File: src/rtl/rs_decode_sched.sv
// rs_decode_sched: shares one single-error-correcting RS_Decoder between two requesters.
// Latency: grant to out_valid is 2 cycles; one codeword in flight, grants at least 3 cycles apart.
// Backpressure: the result holds while out_ready is low; no new grant until it is accepted.
// Optional feature macro: RS_SCHED_STATS_EN adds saturating per-requester correction counters.
// Field parameters `N and `SYMBOL_WIDTH come from GF.v; the defaults below match that field.

`ifndef SYMBOL_WIDTH
`define SYMBOL_WIDTH 3
`endif
`ifndef N
`define N 7
`endif

// RS(7,5) over GF(2^3), primitive polynomial x^3+x+1, corrects any single symbol error.
// The decoder is purely combinational; reset forces its output to zero.
module RS_Decoder (
  input  logic                             reset,
  input  logic [`N*`SYMBOL_WIDTH-1:0] codeword_in,
  output logic [`N*`SYMBOL_WIDTH-1:0] codeword_out
);
  localparam int SW = `SYMBOL_WIDTH;
  localparam int NS = `N;

  typedef logic [SW-1:0] sym_t;

  function automatic sym_t gf_mul(input sym_t a, input sym_t b);
    sym_t acc;
    sym_t sh;
    acc = '0;
    sh  = a;
    for (int i = 0; i < SW; i++) begin
      if (b[i]) acc = acc ^ sh;
      sh = {sh[1], sh[0] ^ sh[2], sh[2]};
    end
    return acc;
  endfunction

  function automatic sym_t gf_exp(input logic [2:0] e);
    case (e)
      3'd0:    return 3'd1;
      3'd1:    return 3'd2;
      3'd2:    return 3'd4;
      3'd3:    return 3'd3;
      3'd4:    return 3'd6;
      3'd5:    return 3'd7;
      3'd6:    return 3'd5;
      default: return 3'd1;
    endcase
  endfunction

  function automatic logic [2:0] gf_log(input sym_t a);
    case (a)
      3'd1:    return 3'd0;
      3'd2:    return 3'd1;
      3'd4:    return 3'd2;
      3'd3:    return 3'd3;
      3'd6:    return 3'd4;
      3'd7:    return 3'd5;
      3'd5:    return 3'd6;
      default: return 3'd0;
    endcase
  endfunction

  sym_t       s0;
  sym_t       s1;
  logic [2:0] log0;
  logic [2:0] log1;
  logic [2:0] loc;

  // Syndromes: S0 = sum r_i, S1 = sum r_i * alpha^i
  always_comb begin
    s0 = '0;
    s1 = '0;
    for (int i = 0; i < NS; i++) begin
      s0 = s0 ^ codeword_in[i*SW +: SW];
      s1 = s1 ^ gf_mul(codeword_in[i*SW +: SW], gf_exp(3'(i)));
    end
  end

  // Single error: location = log(S1) - log(S0) mod 7, magnitude = S0; other patterns pass through
  always_comb begin
    codeword_out = codeword_in;
    log0 = gf_log(s0);
    log1 = gf_log(s1);
    loc  = (log1 < log0) ? (log1 - log0 + 3'd7) : (log1 - log0);
    if (reset) begin
      codeword_out = '0;
    end else if (s0 != '0 && s1 != '0) begin
      for (int i = 0; i < NS; i++) begin
        if (loc == 3'(i)) codeword_out[i*SW +: SW] = codeword_out[i*SW +: SW] ^ s0;
      end
    end
  end
endmodule

module rs_decode_sched #(
  parameter  int STAT_W = 16,
  localparam int CW_W   = `N * `SYMBOL_WIDTH
) (
  input  logic              clk,
  input  logic              reset,
  input  logic              req0_valid,
  output logic              req0_ready,
  input  logic [CW_W-1:0]   req0_codeword,
  input  logic              req1_valid,
  output logic              req1_ready,
  input  logic [CW_W-1:0]   req1_codeword,
  output logic              out_valid,
  input  logic              out_ready,
  output logic              out_id,
  output logic [CW_W-1:0]   out_codeword,
  output logic              out_fixed,
  output logic              busy
`ifdef RS_SCHED_STATS_EN
  ,
  output logic [STAT_W-1:0] fix_count0,
  output logic [STAT_W-1:0] fix_count1
`endif
);
  typedef enum logic [1:0] {IDLE, DECODE, RESULT} state_t;

  state_t            state;
  state_t            state_nxt;
  logic              grant0;
  logic              grant1;
  logic              last;      // last-served requester; 1 means req0 wins the next tie
  logic              cap_id;
  logic [CW_W-1:0]   cap_cw;
  logic [CW_W-1:0]   dec_cw;

  RS_Decoder u_dec (
    .reset        (reset),
    .codeword_in  (cap_cw),
    .codeword_out (dec_cw)
  );

  // Next state and round-robin grant; grants only in IDLE and never while reset is asserted
  always_comb begin
    state_nxt = state;
    grant0    = 1'b0;
    grant1    = 1'b0;
    case (state)
      IDLE: begin
        if (!reset) begin
          if (req0_valid && req1_valid) begin
            if (last) grant0 = 1'b1;
            else      grant1 = 1'b1;
          end else if (req0_valid) begin
            grant0 = 1'b1;
          end else if (req1_valid) begin
            grant1 = 1'b1;
          end
        end
        if (grant0 || grant1) state_nxt = DECODE;
      end
      DECODE:  state_nxt = RESULT;
      RESULT:  if (out_ready) state_nxt = IDLE;
      default: state_nxt = IDLE;
    endcase
  end

  assign req0_ready = grant0;
  assign req1_ready = grant1;
  assign out_valid  = (state == RESULT);
  assign busy       = (state != IDLE);

  // State register
  always_ff @(posedge clk or posedge reset) begin
    if (reset) state <= IDLE;
    else       state <= state_nxt;
  end

  // Capture the granted codeword and owner, and advance the round-robin pointer
  always_ff @(posedge clk or posedge reset) begin
    if (reset) begin
      cap_cw <= '0;
      cap_id <= 1'b0;
      last   <= 1'b1;
    end else if (grant0 || grant1) begin
      cap_cw <= grant1 ? req1_codeword : req0_codeword;
      cap_id <= grant1;
      last   <= grant1;
    end
  end

  // Register the decoder result at the end of DECODE; it then holds through RESULT
  always_ff @(posedge clk or posedge reset) begin
    if (reset) begin
      out_codeword <= '0;
      out_fixed    <= 1'b0;
      out_id       <= 1'b0;
    end else if (state == DECODE) begin
      out_codeword <= dec_cw;
      out_fixed    <= (dec_cw != cap_cw);
      out_id       <= cap_id;
    end
  end

`ifdef RS_SCHED_STATS_EN
  // Count accepted corrected results per owner, saturating at all-ones
  always_ff @(posedge clk or posedge reset) begin
    if (reset) begin
      fix_count0 <= '0;
      fix_count1 <= '0;
    end else if (out_valid && out_ready && out_fixed) begin
      if (!out_id && fix_count0 != '1) fix_count0 <= fix_count0 + 1'b1;
      if (out_id && fix_count1 != '1)  fix_count1 <= fix_count1 + 1'b1;
    end
  end
`else
  logic unused_stat_w;
  assign unused_stat_w = (STAT_W > 0);
`endif
endmodule

File: config.mk
export PLATFORM = asap7
export DESIGN_NAME = rs_decode_sched
export DESIGN_NICKNAME = d
export VERILOG_FILES = /design/src/rtl/rs_decode_sched.sv
export SDC_FILE = /design/constraint.sdc
export NUM_CORES = 1
export LEC_CHECK = 0
export BUFFER_PORTS_ARGS = -buffer_cell BUFx2_ASAP7_75t_R
export CORE_UTILIZATION = 40
export CORNER = BC
export CTS_CLUSTER_DIAMETER = 40
export CTS_CLUSTER_SIZE = 14
export DETAILED_ROUTE_END_ITERATION = 6
export PLACE_DENSITY = 0.63
export SLEW_MARGIN = 20
export SYNTH_ARGS = -nofsm -noshare
export SYNTH_HDL_FRONTEND = slang
export SYNTH_HIERARCHICAL = 1
export SYNTH_MINIMUM_KEEP_SIZE = 0
export SYNTH_SLANG_ARGS = --single-unit
File: constraint.sdc
# times in ps, capacitances in fF
create_clock -name clk -period 560 [get_ports clk]
set_input_delay 84 -clock clk [delete_from_list [all_inputs] [get_ports clk]]
set_output_delay 84 -clock clk [all_outputs]
set_load 5 [all_outputs]
==> qor.yml, run 1 <==
outcome: "completed"
first_iter_violations: 135
synth_compound_area_share_pct: 23.91
critPathBufInv: 1
drc: 0
final_common_cell: "BUFx2"
cts_resized: 0
drv_cap: 0
cp_slowest_cell: "DFFASRHQNx1"
cts_setup_buffers: 0
cts_tree: "built"
final.setup.tns_ps: 0
routedWlPerCell_um: 2.256
dp_hpwl_mm: 1.127
fin_area_um2: 69.04
hp-class: "reg -> reg"
initial_core_util_pct: 40.58
post-place-ws_ps: 55.83
crit_family: "XOR/XNOR gates"
grt-busiest-layer: "M2"
area_delta_synth_final_pct: 14.23
place_congestion: 0.6014
multi_input_area_um2: 37.34
crit_type: "reg -> reg"
cts_num_sinks: 48
dieHeight_um: 14.29
grt_pass1_wl_mm: 2.175
synth_xor_xnor_area_share_pct: 20.43
overflow: 0
cts_buffers: 5
htree_levels: 2
critPathRequiredTime_ps: 600
final-hold-violation-count: 0
firstDrtPassIters: 4
finalCritPeriodShare_pct: 91.42
critical_path_peak_fanout: 11
grt_util_m2_pct: 19.96
finalWorstSetupSlack_ps: 48.04
core-area_um2: 148.9
clk_pin_slew_ps: 19
drive_gt1_share_pct: 39.81
cp_common_cell: "XNOR2x1"
num_vias: 4552
viasPerCell: 7.225
ant_nets: 0
ys_seq_elements: 48
io_buffers: 73
slowest_delay_ps: 51
crit_chain: "INVx1 > XNOR2x1 > XNOR2x1 > XNOR2x1 > XNOR2x2 > AO21x2 > OA211x2 > FAx1 > XNOR2x1 > XOR2x1 > OR3x1 > OR4x1 > OA211x2 > AND2x2 > OR5x1 > OR4x1 > OA21x2"
grt_use_total_pct: 8.295
most-common-layout-cells: "BUFx2 (74), INVx1 (53), OA21x2 (52), DFFASRHQNx1 (48), TIEHIx1 (48)"
clk_path_buf_depth: 2
syn-cell-area_um2: 60.43
finalCriticalPeriod_ps: 512.0
worst-slew-pin-transition_ps: 152.9
slew_viol_final: 0
die-area_um2: 204.2
synthAdderAreaFrac_pct: 0.3378
setup_violations: 0
grt_max_degree: 71
ctsHoldBuffers: 0
worst_ep_arrival_time_ps: 552
wl_mm: 1.421
fin_util_pct: 46.35
cp-end-kind: "flop"
grtUsagem4_pct: 2.811
max_freq_mhz: 1953
finalNetCount: 588
ys_async_sr_fraction_pct: 100.0
n_fill_cell: 782
syn-instance-count: 439
cts_root_buf: "BUFx4"
antennaDiodeCount: 0
synth_cell_types: 37
synth_top_flop_cell: "DFFASRHQNx1"
grt_pass1_vias: 3995
rows: 45
dieWidth_um: 14.29
regArea_um2: 18.20
clk_latency_ps: 45
grt_setup_unrepaired: "no"
io_pins: 74
m3_usage_pct: 15.69
synth_warnings: 33
post_dp_cell_area_um2: 68.22
slew-limit-headroom_pct: 52.21
synth_seq_area_share_pct: 30.11
finClkSkew_ps: 3.873
synth_comb_area_leader: "compound AO/OA/AOI/OAI gates"
yosys.area_share.simple_pct: 17.10
synth_area_per_cell_um2: 0.1377
start_kind: "flop"
worst register-to-register path, delay by kind of cell (launching register included):
| kind | cells | stage delay, ps |
|---|---|---|
| simple gates | 5 | 142 |
| buf+inv | 1 | 32 |
| compound gates | 4 | 104 |
| xor+xnor | 6 | 159 |
| fa+ha+maj | 1 | 21 |
| flops | 1 | 51 |
cell usage after synthesis, types with 2 or more instances:
cell | n | share of area (%)
XOR2x1 | 5 | 1.4
AO221x1 | 23 | 5.5
BUFx6f | 5 | 1.2
DFFASRHQNx1 | 48 | 30
NOR2x1 | 5 | 0.72
AO21x2 | 2 | 0.34
OAI22x1 | 2 | 0.48
AND3x1 | 2 | 0.29
OR3x1 | 7 | 1.0
OR5x1 | 7 | 1.4
XNOR2x2 | 31 | 8.2
BUFx2 | 23 | 2.8
AND5x1 | 22 | 4.2
AND4x1 | 3 | 0.51
AND2x4 | 4 | 0.97
AO32x1 | 2 | 0.39
AO21x1 | 30 | 4.3
OAI21x1 | 6 | 1.2
NAND2x1 | 15 | 2.2
OA211x2 | 9 | 1.7
XOR2x2 | 10 | 2.7
AOI21x1 | 3 | 0.58
XNOR2x1 | 28 | 8.1
OA21x2 | 52 | 8.8
INVx1 | 54 | 3.9
AND2x2 | 19 | 2.8
OR4x1 | 12 | 2.0
final timing paths:
| path | slack, ps | start | to | cells after the start |
|---|---|---|---|---|
| max | 48 | cap_cw[11] | out_fixed | 17 |
| min | 45 | last | last | 1 |
| max reg2reg | 48 | cap_cw[11] | out_fixed | 17 |
| min reg2reg | 45 | last | last | 1 |
| max in group asynchronous | 412 | reset | last | 3 |
| min in group asynchronous | 92 | reset | cap_cw[9] | 3 |
registers in the layout, summed over array words and instances, names as in the netlist:
name and cells:
cap_cw 21, cap_id 1, last 1, out_codeword 21, out_fixed 1, out_id 1, state 2
layer usage:
layer / up-vias / wire, um
M4: 36 / 164
M7: - / 0
M5: 0 / 38
M1: 1658 / -
M6: 0 / 0
M3: 340 / 661
M2: 2518 / 556
area by class of cell:
class                   count  area share, %
clock buffers               7          1.183
repair buffers             75          7.962
inverters                  55          3.569
tie cells                  48          3.041
well taps                  90          3.801
multi-input cells         307          54.09
flip-flops and latches     48          26.36
per-stage QoR:
step           cells  hold slack (ps)
2_1_floorplan    486            42.39
3_3_place_gp     623            43.85
3_5_place_dp     623            44.69
4_1_cts          630            44.76
5_1_grt          630            46.75
6_report         630            44.96
kinds of logic after synthesis:
group | after synthesis
AO/OA/AOI/OAI | 131
XOR/XNOR | 74
adder cells (fa/ha/maj) | 1
buffers and inverters | 83
flip-flops | 48
other | 1
AND/OR/NAND/NOR | 101
Power of run 1 is not shown: default switching activity piles up to over one toggle a cycle in this logic, so the estimate is an artifact.
==> run 2: changes to the inputs <==
- BUFFER_PORTS_ARGS: -buffer_cell BUFx2_ASAP7_75t_R -> not set
- DONT_BUFFER_PORTS: not set -> 1
- PLACE_DENSITY: 0.63 -> 0.59
==> run 2 against run 1 <==
Effect of this change: global-route usage shrank 0.18 points; clock skew shrank 0.86 ps; critical path depth is the same; wire length shrank 2.4%; via count shrank 6.9%; critical path type unchanged; critical endpoint unchanged; largest cell class unchanged.
==> qor.yml, run 2 (synthesis gave the netlist of run 1 again) <==
cp_common_cell: "XNOR2x1"
io_buffers: 0  # -100%
grt_pass1_wl_mm: 2.103  # -3.3%
grt_max_degree: 71  # unchanged
finalCriticalPeriod_ps: 507.7  # -4.287 ps
max_freq_mhz: 1970  # +0.84%
cts_num_sinks: 48  # unchanged
largestRegisters: "cap_cw: 21 flops, out_codeword: 21 flops, state: 2 flops"
finalCritPeriodShare_pct: 90.66  # -0.77 points
clk_latency_ps: 43  # -2 ps
antennaDiodeCount: 0  # unchanged
crit_chain: "INVx1 > XNOR2x1 > XNOR2x1 > XNOR2x1 > XNOR2x2 > AO21x2 > OA211x2 > FAx1 > XNOR2x1 > XOR2x1 > OR3x1 > OR4x1 > OA211x2 > AND2x2 > OR5x1 > OR4x1 > OA21x2"
clk_path_buf_depth: 2  # unchanged
rows: 45  # unchanged
hold_ws_ps: 41.15  # -3.802 ps
cts_buffers: 5  # unchanged
critical_path_peak_fanout: 11  # unchanged
most-common-layout-cells: "INVx1 (53), OA21x2 (52), DFFASRHQNx1 (48), TIEHIx1 (48), XNOR2x2 (31)"
initial_core_util_pct: 40.58  # unchanged
hp-class: "in -> reg"
dieWidth_um: 14.29  # unchanged
finClkSkew_ps: 3.013  # -0.8598 ps
drive_gt1_share_pct: 30.56  # -9.3 points
final_common_cell: "INVx1"
ctsHoldBuffers: 0  # unchanged
crit_type: "reg -> reg"
viasPerCell: 7.595  # +5.1%
outcome: "completed"
slew_viol_final: 0  # unchanged
worst_ep_arrival_time_ps: 547  # -5 ps
routedWlPerCell_um: 2.486  # +10%
area_delta_synth_final_pct: 5.453
core-area_um2: 148.9  # unchanged
start_kind: "flop"
slew-limit-headroom_pct: 50.86  # -1.3 points
place_congestion: 0.6096  # +1.4%
drv_cap: 0  # unchanged
overflow: 0  # unchanged
wl_mm: 1.387  # -2.4%
grt_pass1_vias: 3826  # -4.2%
finalNetCount: 515  # -12%
io_pins: 74  # unchanged
final.setup.tns_ps: 0  # unchanged
slowest_delay_ps: 51  # about the same
crit_family: "XOR/XNOR gates"
dieHeight_um: 14.29  # unchanged
worst-slew-pin-transition_ps: 157.2  # +4.301 ps
drc: 0  # unchanged
setup_violations: 0  # unchanged
cts_tree: "built"
grt_use_total_pct: 8.111  # -0.18 points
dp_hpwl_mm: 1.096  # -2.7%
cp_slowest_cell: "DFFASRHQNx1"
clk_pin_slew_ps: 20  # about the same
critPathRequiredTime_ps: 600  # about the same
die-area_um2: 204.2  # unchanged
ant_nets: 0  # unchanged
cts_root_buf: "BUFx4"
cp-end-kind: "flop"
num_vias: 4238  # -6.9%
cts_setup_buffers: 0  # unchanged
htree_levels: 2  # unchanged
cts_resized: 0  # unchanged
critPathBufInv: 1  # unchanged
first_iter_violations: 184  # +36%
final-hold-violation-count: 0  # unchanged
grt_setup_unrepaired: "no"
firstDrtPassIters: 4  # unchanged
==> run 2: cell count changes in the layout (fill, tap and decap cells not counted), sizes merged <==
cell	delta
BUF	-72
==> run 2: routing by layer <==
layer	wire length [um]	track usage (%)	up-vias
M1	-	-	1517
M2	532	18.55	2395
M3	647	15.43	292
M4	164	3.748	34
M5	42	1.973	0
M6	0	0	0
M7	0	0	-
==> run 2: worst paths after layout <==
kind,startpoint,to,slack (ps),depth (start not counted)
hold / removal,out_ready,state[1],41,2
setup reg to reg,cap_cw[11],out_fixed,52,17
hold reg to reg,last,last,45,1
max in group asynchronous,reset,last,447,2
setup / recovery,cap_cw[11],out_fixed,52,17
min in group asynchronous,reset,cap_id,65,2
==> run 2: worst reg2reg max path, stage by stage, from the launching register on <==
cell and delay, ps:
DFFASRHQNx1 51, INVx1 32, XNOR2x1 26, XNOR2x1 22, XNOR2x1 21, XNOR2x2 32
AO21x2 24, OA211x2 31, FAx1 21, XNOR2x1 25, XOR2x1 31, OR3x1 39
OR4x1 30, OA211x2 31, AND2x2 18, OR5x1 28, OR4x1 26, OA21x2 17
==> run 2: final cells by class <==
type	count	area [um^2]
tie cells	48	2.100
repair buffers	2	0.1750
inverters	55	2.464
clock buffers	8	0.8311
flip-flops and latches	48	18.20
fillers	786	85.21
well taps	90	2.624
multi-input cells	307	37.34
==> run 2: stage by stage <==
step | util, % | area, um^2 | worst slack (ps) | instances
4_1_cts | 42.79 | 63.73 | 56.60 | 558
3_5_place_dp | 42.23 | 62.90 | 59.83 | 550
3_3_place_gp | 42.23 | 62.90 | 59.84 | 550
6_report | 42.79 | 63.73 | 52.33 | 558
5_1_grt | 42.79 | 63.73 | 41.99 | 558
2_1_floorplan | - | 62.49 | 81.27 | 486
Power of run 2 is left out for the same reason.
==> run 3: changes to the inputs <==
- ABC_AREA: not set -> 1
- CAP_MARGIN: not set -> 20
- HOLD_SLACK_MARGIN: not set -> 2.0
==> run 3 against run 2 <==
Effect of this change: register-to-register slack got worse by 6 ps; highest routed layer unchanged; via count grew 1.4%; final cell count grew 22%; critical path type unchanged.
==> qor.yml, run 3 <==
synth_area_leaders: "DFFASRHQNx1 (26%), XOR2x2 (13%), AOI21x1 (8.4%)"
crit_type: "reg -> reg"
overflow: 0  # unchanged
finalCriticalPeriod_ps: 513.6  # +5.938 ps
worst_ep_arrival_time_ps: 544  # -3 ps
syn-cell-area_um2: 70.51  # +17%
synth_most_common_cell: "INVx1"
htree_levels: 2  # unchanged
critical_path_peak_fanout: 5  # -6
cts_tree: "built"
grt_util_m2_pct: 17.79  # -0.76 points
ctsHoldBuffers: 0  # unchanged
cts_root_buf: "BUFx4"
post-place-ws_ps: 51.97  # -7.855 ps
min_path_cells: 2  # unchanged
r2r-end: "out_fixed"
grt_max_degree: 50  # -30%
cts_setup_buffers: 0  # unchanged
holdPathEnd: "cap_cw[10]"
rows: 48  # +6.7%
synth_area_per_cell_um2: 0.1284  # -6.7%
worst-slew-pin-transition_ps: 196.9  # +39.70 ps
start_kind: "flop"
drv_cap: 0  # unchanged
fin_area_um2: 74.66  # +17%
max_freq_mhz: 1947  # -1.2%
hp-class: "in -> reg"
syn-instance-count: 549  # +25%
clk_path_buf_depth: 2  # unchanged
slew_viol_final: 0  # unchanged
slew-limit-headroom_pct: 38.46  # -12 points
place_congestion: 0.5670  # -7.0%
synth_seq_area_share_pct: 25.81  # -4.3 points
synth_cell_types: 30  # -19%
clk_pin_slew_ps: 20  # about the same
dieHeight_um: 15.28  # +6.9%
setup_violations: 0  # unchanged
final_common_cell: "INVx1"
most-common-layout-cells: "INVx1 (95), XOR2x2 (59), AOI21x1 (51), DFFASRHQNx1 (48), TIEHIx1 (48)"
initial_core_util_pct: 41.12  # +0.55 points
ant_nets: 0  # unchanged
r2r-start: "cap_cw[5]"
yosysTopAreaCellShare_pct: 25.81  # -4.3 points
critPathRequiredTime_ps: 591  # -9 ps
die-area_um2: 233.4  # +14%
finalCritPeriodShare_pct: 91.72  # +1.1 points
final-hold-violation-count: 0  # unchanged
finalNetCount: 635  # +23%
outcome: "completed"
finalWorstSetupSlack_ps: 46.39  # -5.938 ps
ys_async_sr_fraction_pct: 100.0  # unchanged
wl_mm: 1.311  # -5.5%
dp_hpwl_mm: 1.121  # +2.3%
n_fill_cell: 896  # +14%
cts_num_sinks: 48  # unchanged
dieWidth_um: 15.28  # +6.9%
area_delta_synth_final_pct: 5.893
ys_seq_elements: 48  # unchanged
drive_gt1_share_pct: 24.87  # -5.7 points
first_iter_violations: 42  # -77%
largestRegisters: "cap_cw: 21 flops, out_codeword: 21 flops, state: 2 flops"
antennaDiodeCount: 0  # unchanged
io_pins: 74  # unchanged
cp-end-kind: "flop"
grt_setup_unrepaired: "no"
r2r_setup_slack_ps: 46  # -6 ps
post_dp_cell_area_um2: 73.83  # +17%
routedWlPerCell_um: 1.919  # -23%
viasPerCell: 6.294  # -17%
clk_latency_ps: 44  # about the same
synth_warnings: 33  # unchanged
grtUsagem4_pct: 2.765  # -0.98 points
m3_usage_pct: 12.60  # -2.8 points
firstDrtPassIters: 3  # -1
finClkSkew_ps: 2.612  # -0.4009 ps
io_buffers: 0  # unchanged
cts_resized: 0  # unchanged
reg2reg_depth: 21  # +4
cts_buffers: 5  # unchanged
final.setup.tns_ps: 0  # unchanged
core-area_um2: 171.5  # +15%
yosysTopAreaCell: "DFFASRHQNx1"
hp-start: "req0_codeword[10]"
grt_pass1_vias: 3978  # +4.0%
synth_top_flop_cell: "DFFASRHQNx1"
drc: 0  # unchanged
num_vias: 4299  # +1.4%
grt-busiest-layer: "M2"
synth_top_cells_by_count: "INVx1 (95), XOR2x2 (59), AOI21x1 (51)"
grt_pass1_wl_mm: 2.064  # -1.9%
grt_use_total_pct: 7.111  # -1.0 points
==> run 3: worst max-delay path by stage <==
stage,start,end,slack (ps),depth (start not counted)
finish,cap_cw[5],out_fixed,46,21
CTS,cap_cw[5],out_fixed,47,21
floorplan,cap_cw[5],out_fixed,36,21
global placement,cap_cw[5],out_fixed,53,21
detailed placement,cap_cw[5],out_fixed,52,21
global route,cap_cw[5],out_fixed,27,21
==> run 3: through the flow <==
step | hold WS (ps) | utilization, % | std cells
floorplan | 40.92 | - | 596
global placement | 43.29 | 43.06 | 676
detailed placement | 44.04 | 43.06 | 676
CTS | 37.45 | 43.55 | 683
global route | 36.03 | 43.55 | 683
finish | 38.59 | 43.55 | 683
==> run 3: cell families (layout without fill, tap and decap cells) <==
family | Yosys count | count (layout) | share of synthesized area (%)
DFF | 48 | 48 | 25.81
adders and majority gates | 1 | 1 | 0.2895
and+or+nand+nor | 168 | 168 | 24.81
AOI/OAI and AO/OA | 131 | 131 | 21.28
xor gates and xnor gates | 83 | 83 | 19.07
buffers and inverters | 117 | 108 | 8.685
other | 1 | 48 | 0.06203
==> run 3: per-layer routing <==
metal	up-vias	routed length, um
M4	29	114
M7	-	0
M1	1720	-
M5	0	35
M6	0	0
M3	193	578
M2	2357	582
==> run 3: critical path, cell delays in order, from the launching register on <==
cell and delay, ps:
DFFASRHQNx1 56, INVx1 33, XOR2x2 32, XOR2x2 27, XOR2x2 25, XOR2x2 31, NOR2x1 12, OAI21x1 20
FAx1 44, INVx1 26, XOR2x2 32, NAND2x1 7, NAND2x1 17, NOR2x2 15, NAND2x1 16, OAI21x1 10
AOI21x1 19, XNOR2x2 25, NOR2x1 12, NAND2x1 12, NOR3x1 11, AOI21x1 10
==> run 3: cell type report <==
type / instances / area [um^2] / share of cell area, %
clock buffers: 6 / 0.7436 / 0.9959
clock inverters: 1 / 0.08748 / 0.1172
inverters: 99 / 4.418 / 5.917
multi-input cells: 383 / 46.15 / 61.80
flip-flops and latches: 48 / 18.20 / 24.37
well taps: 96 / 2.799 / 3.749
tie cells: 48 / 2.100 / 2.812
repair buffers: 2 / 0.1750 / 0.2343
Power of run 3 is left out for the same reason.
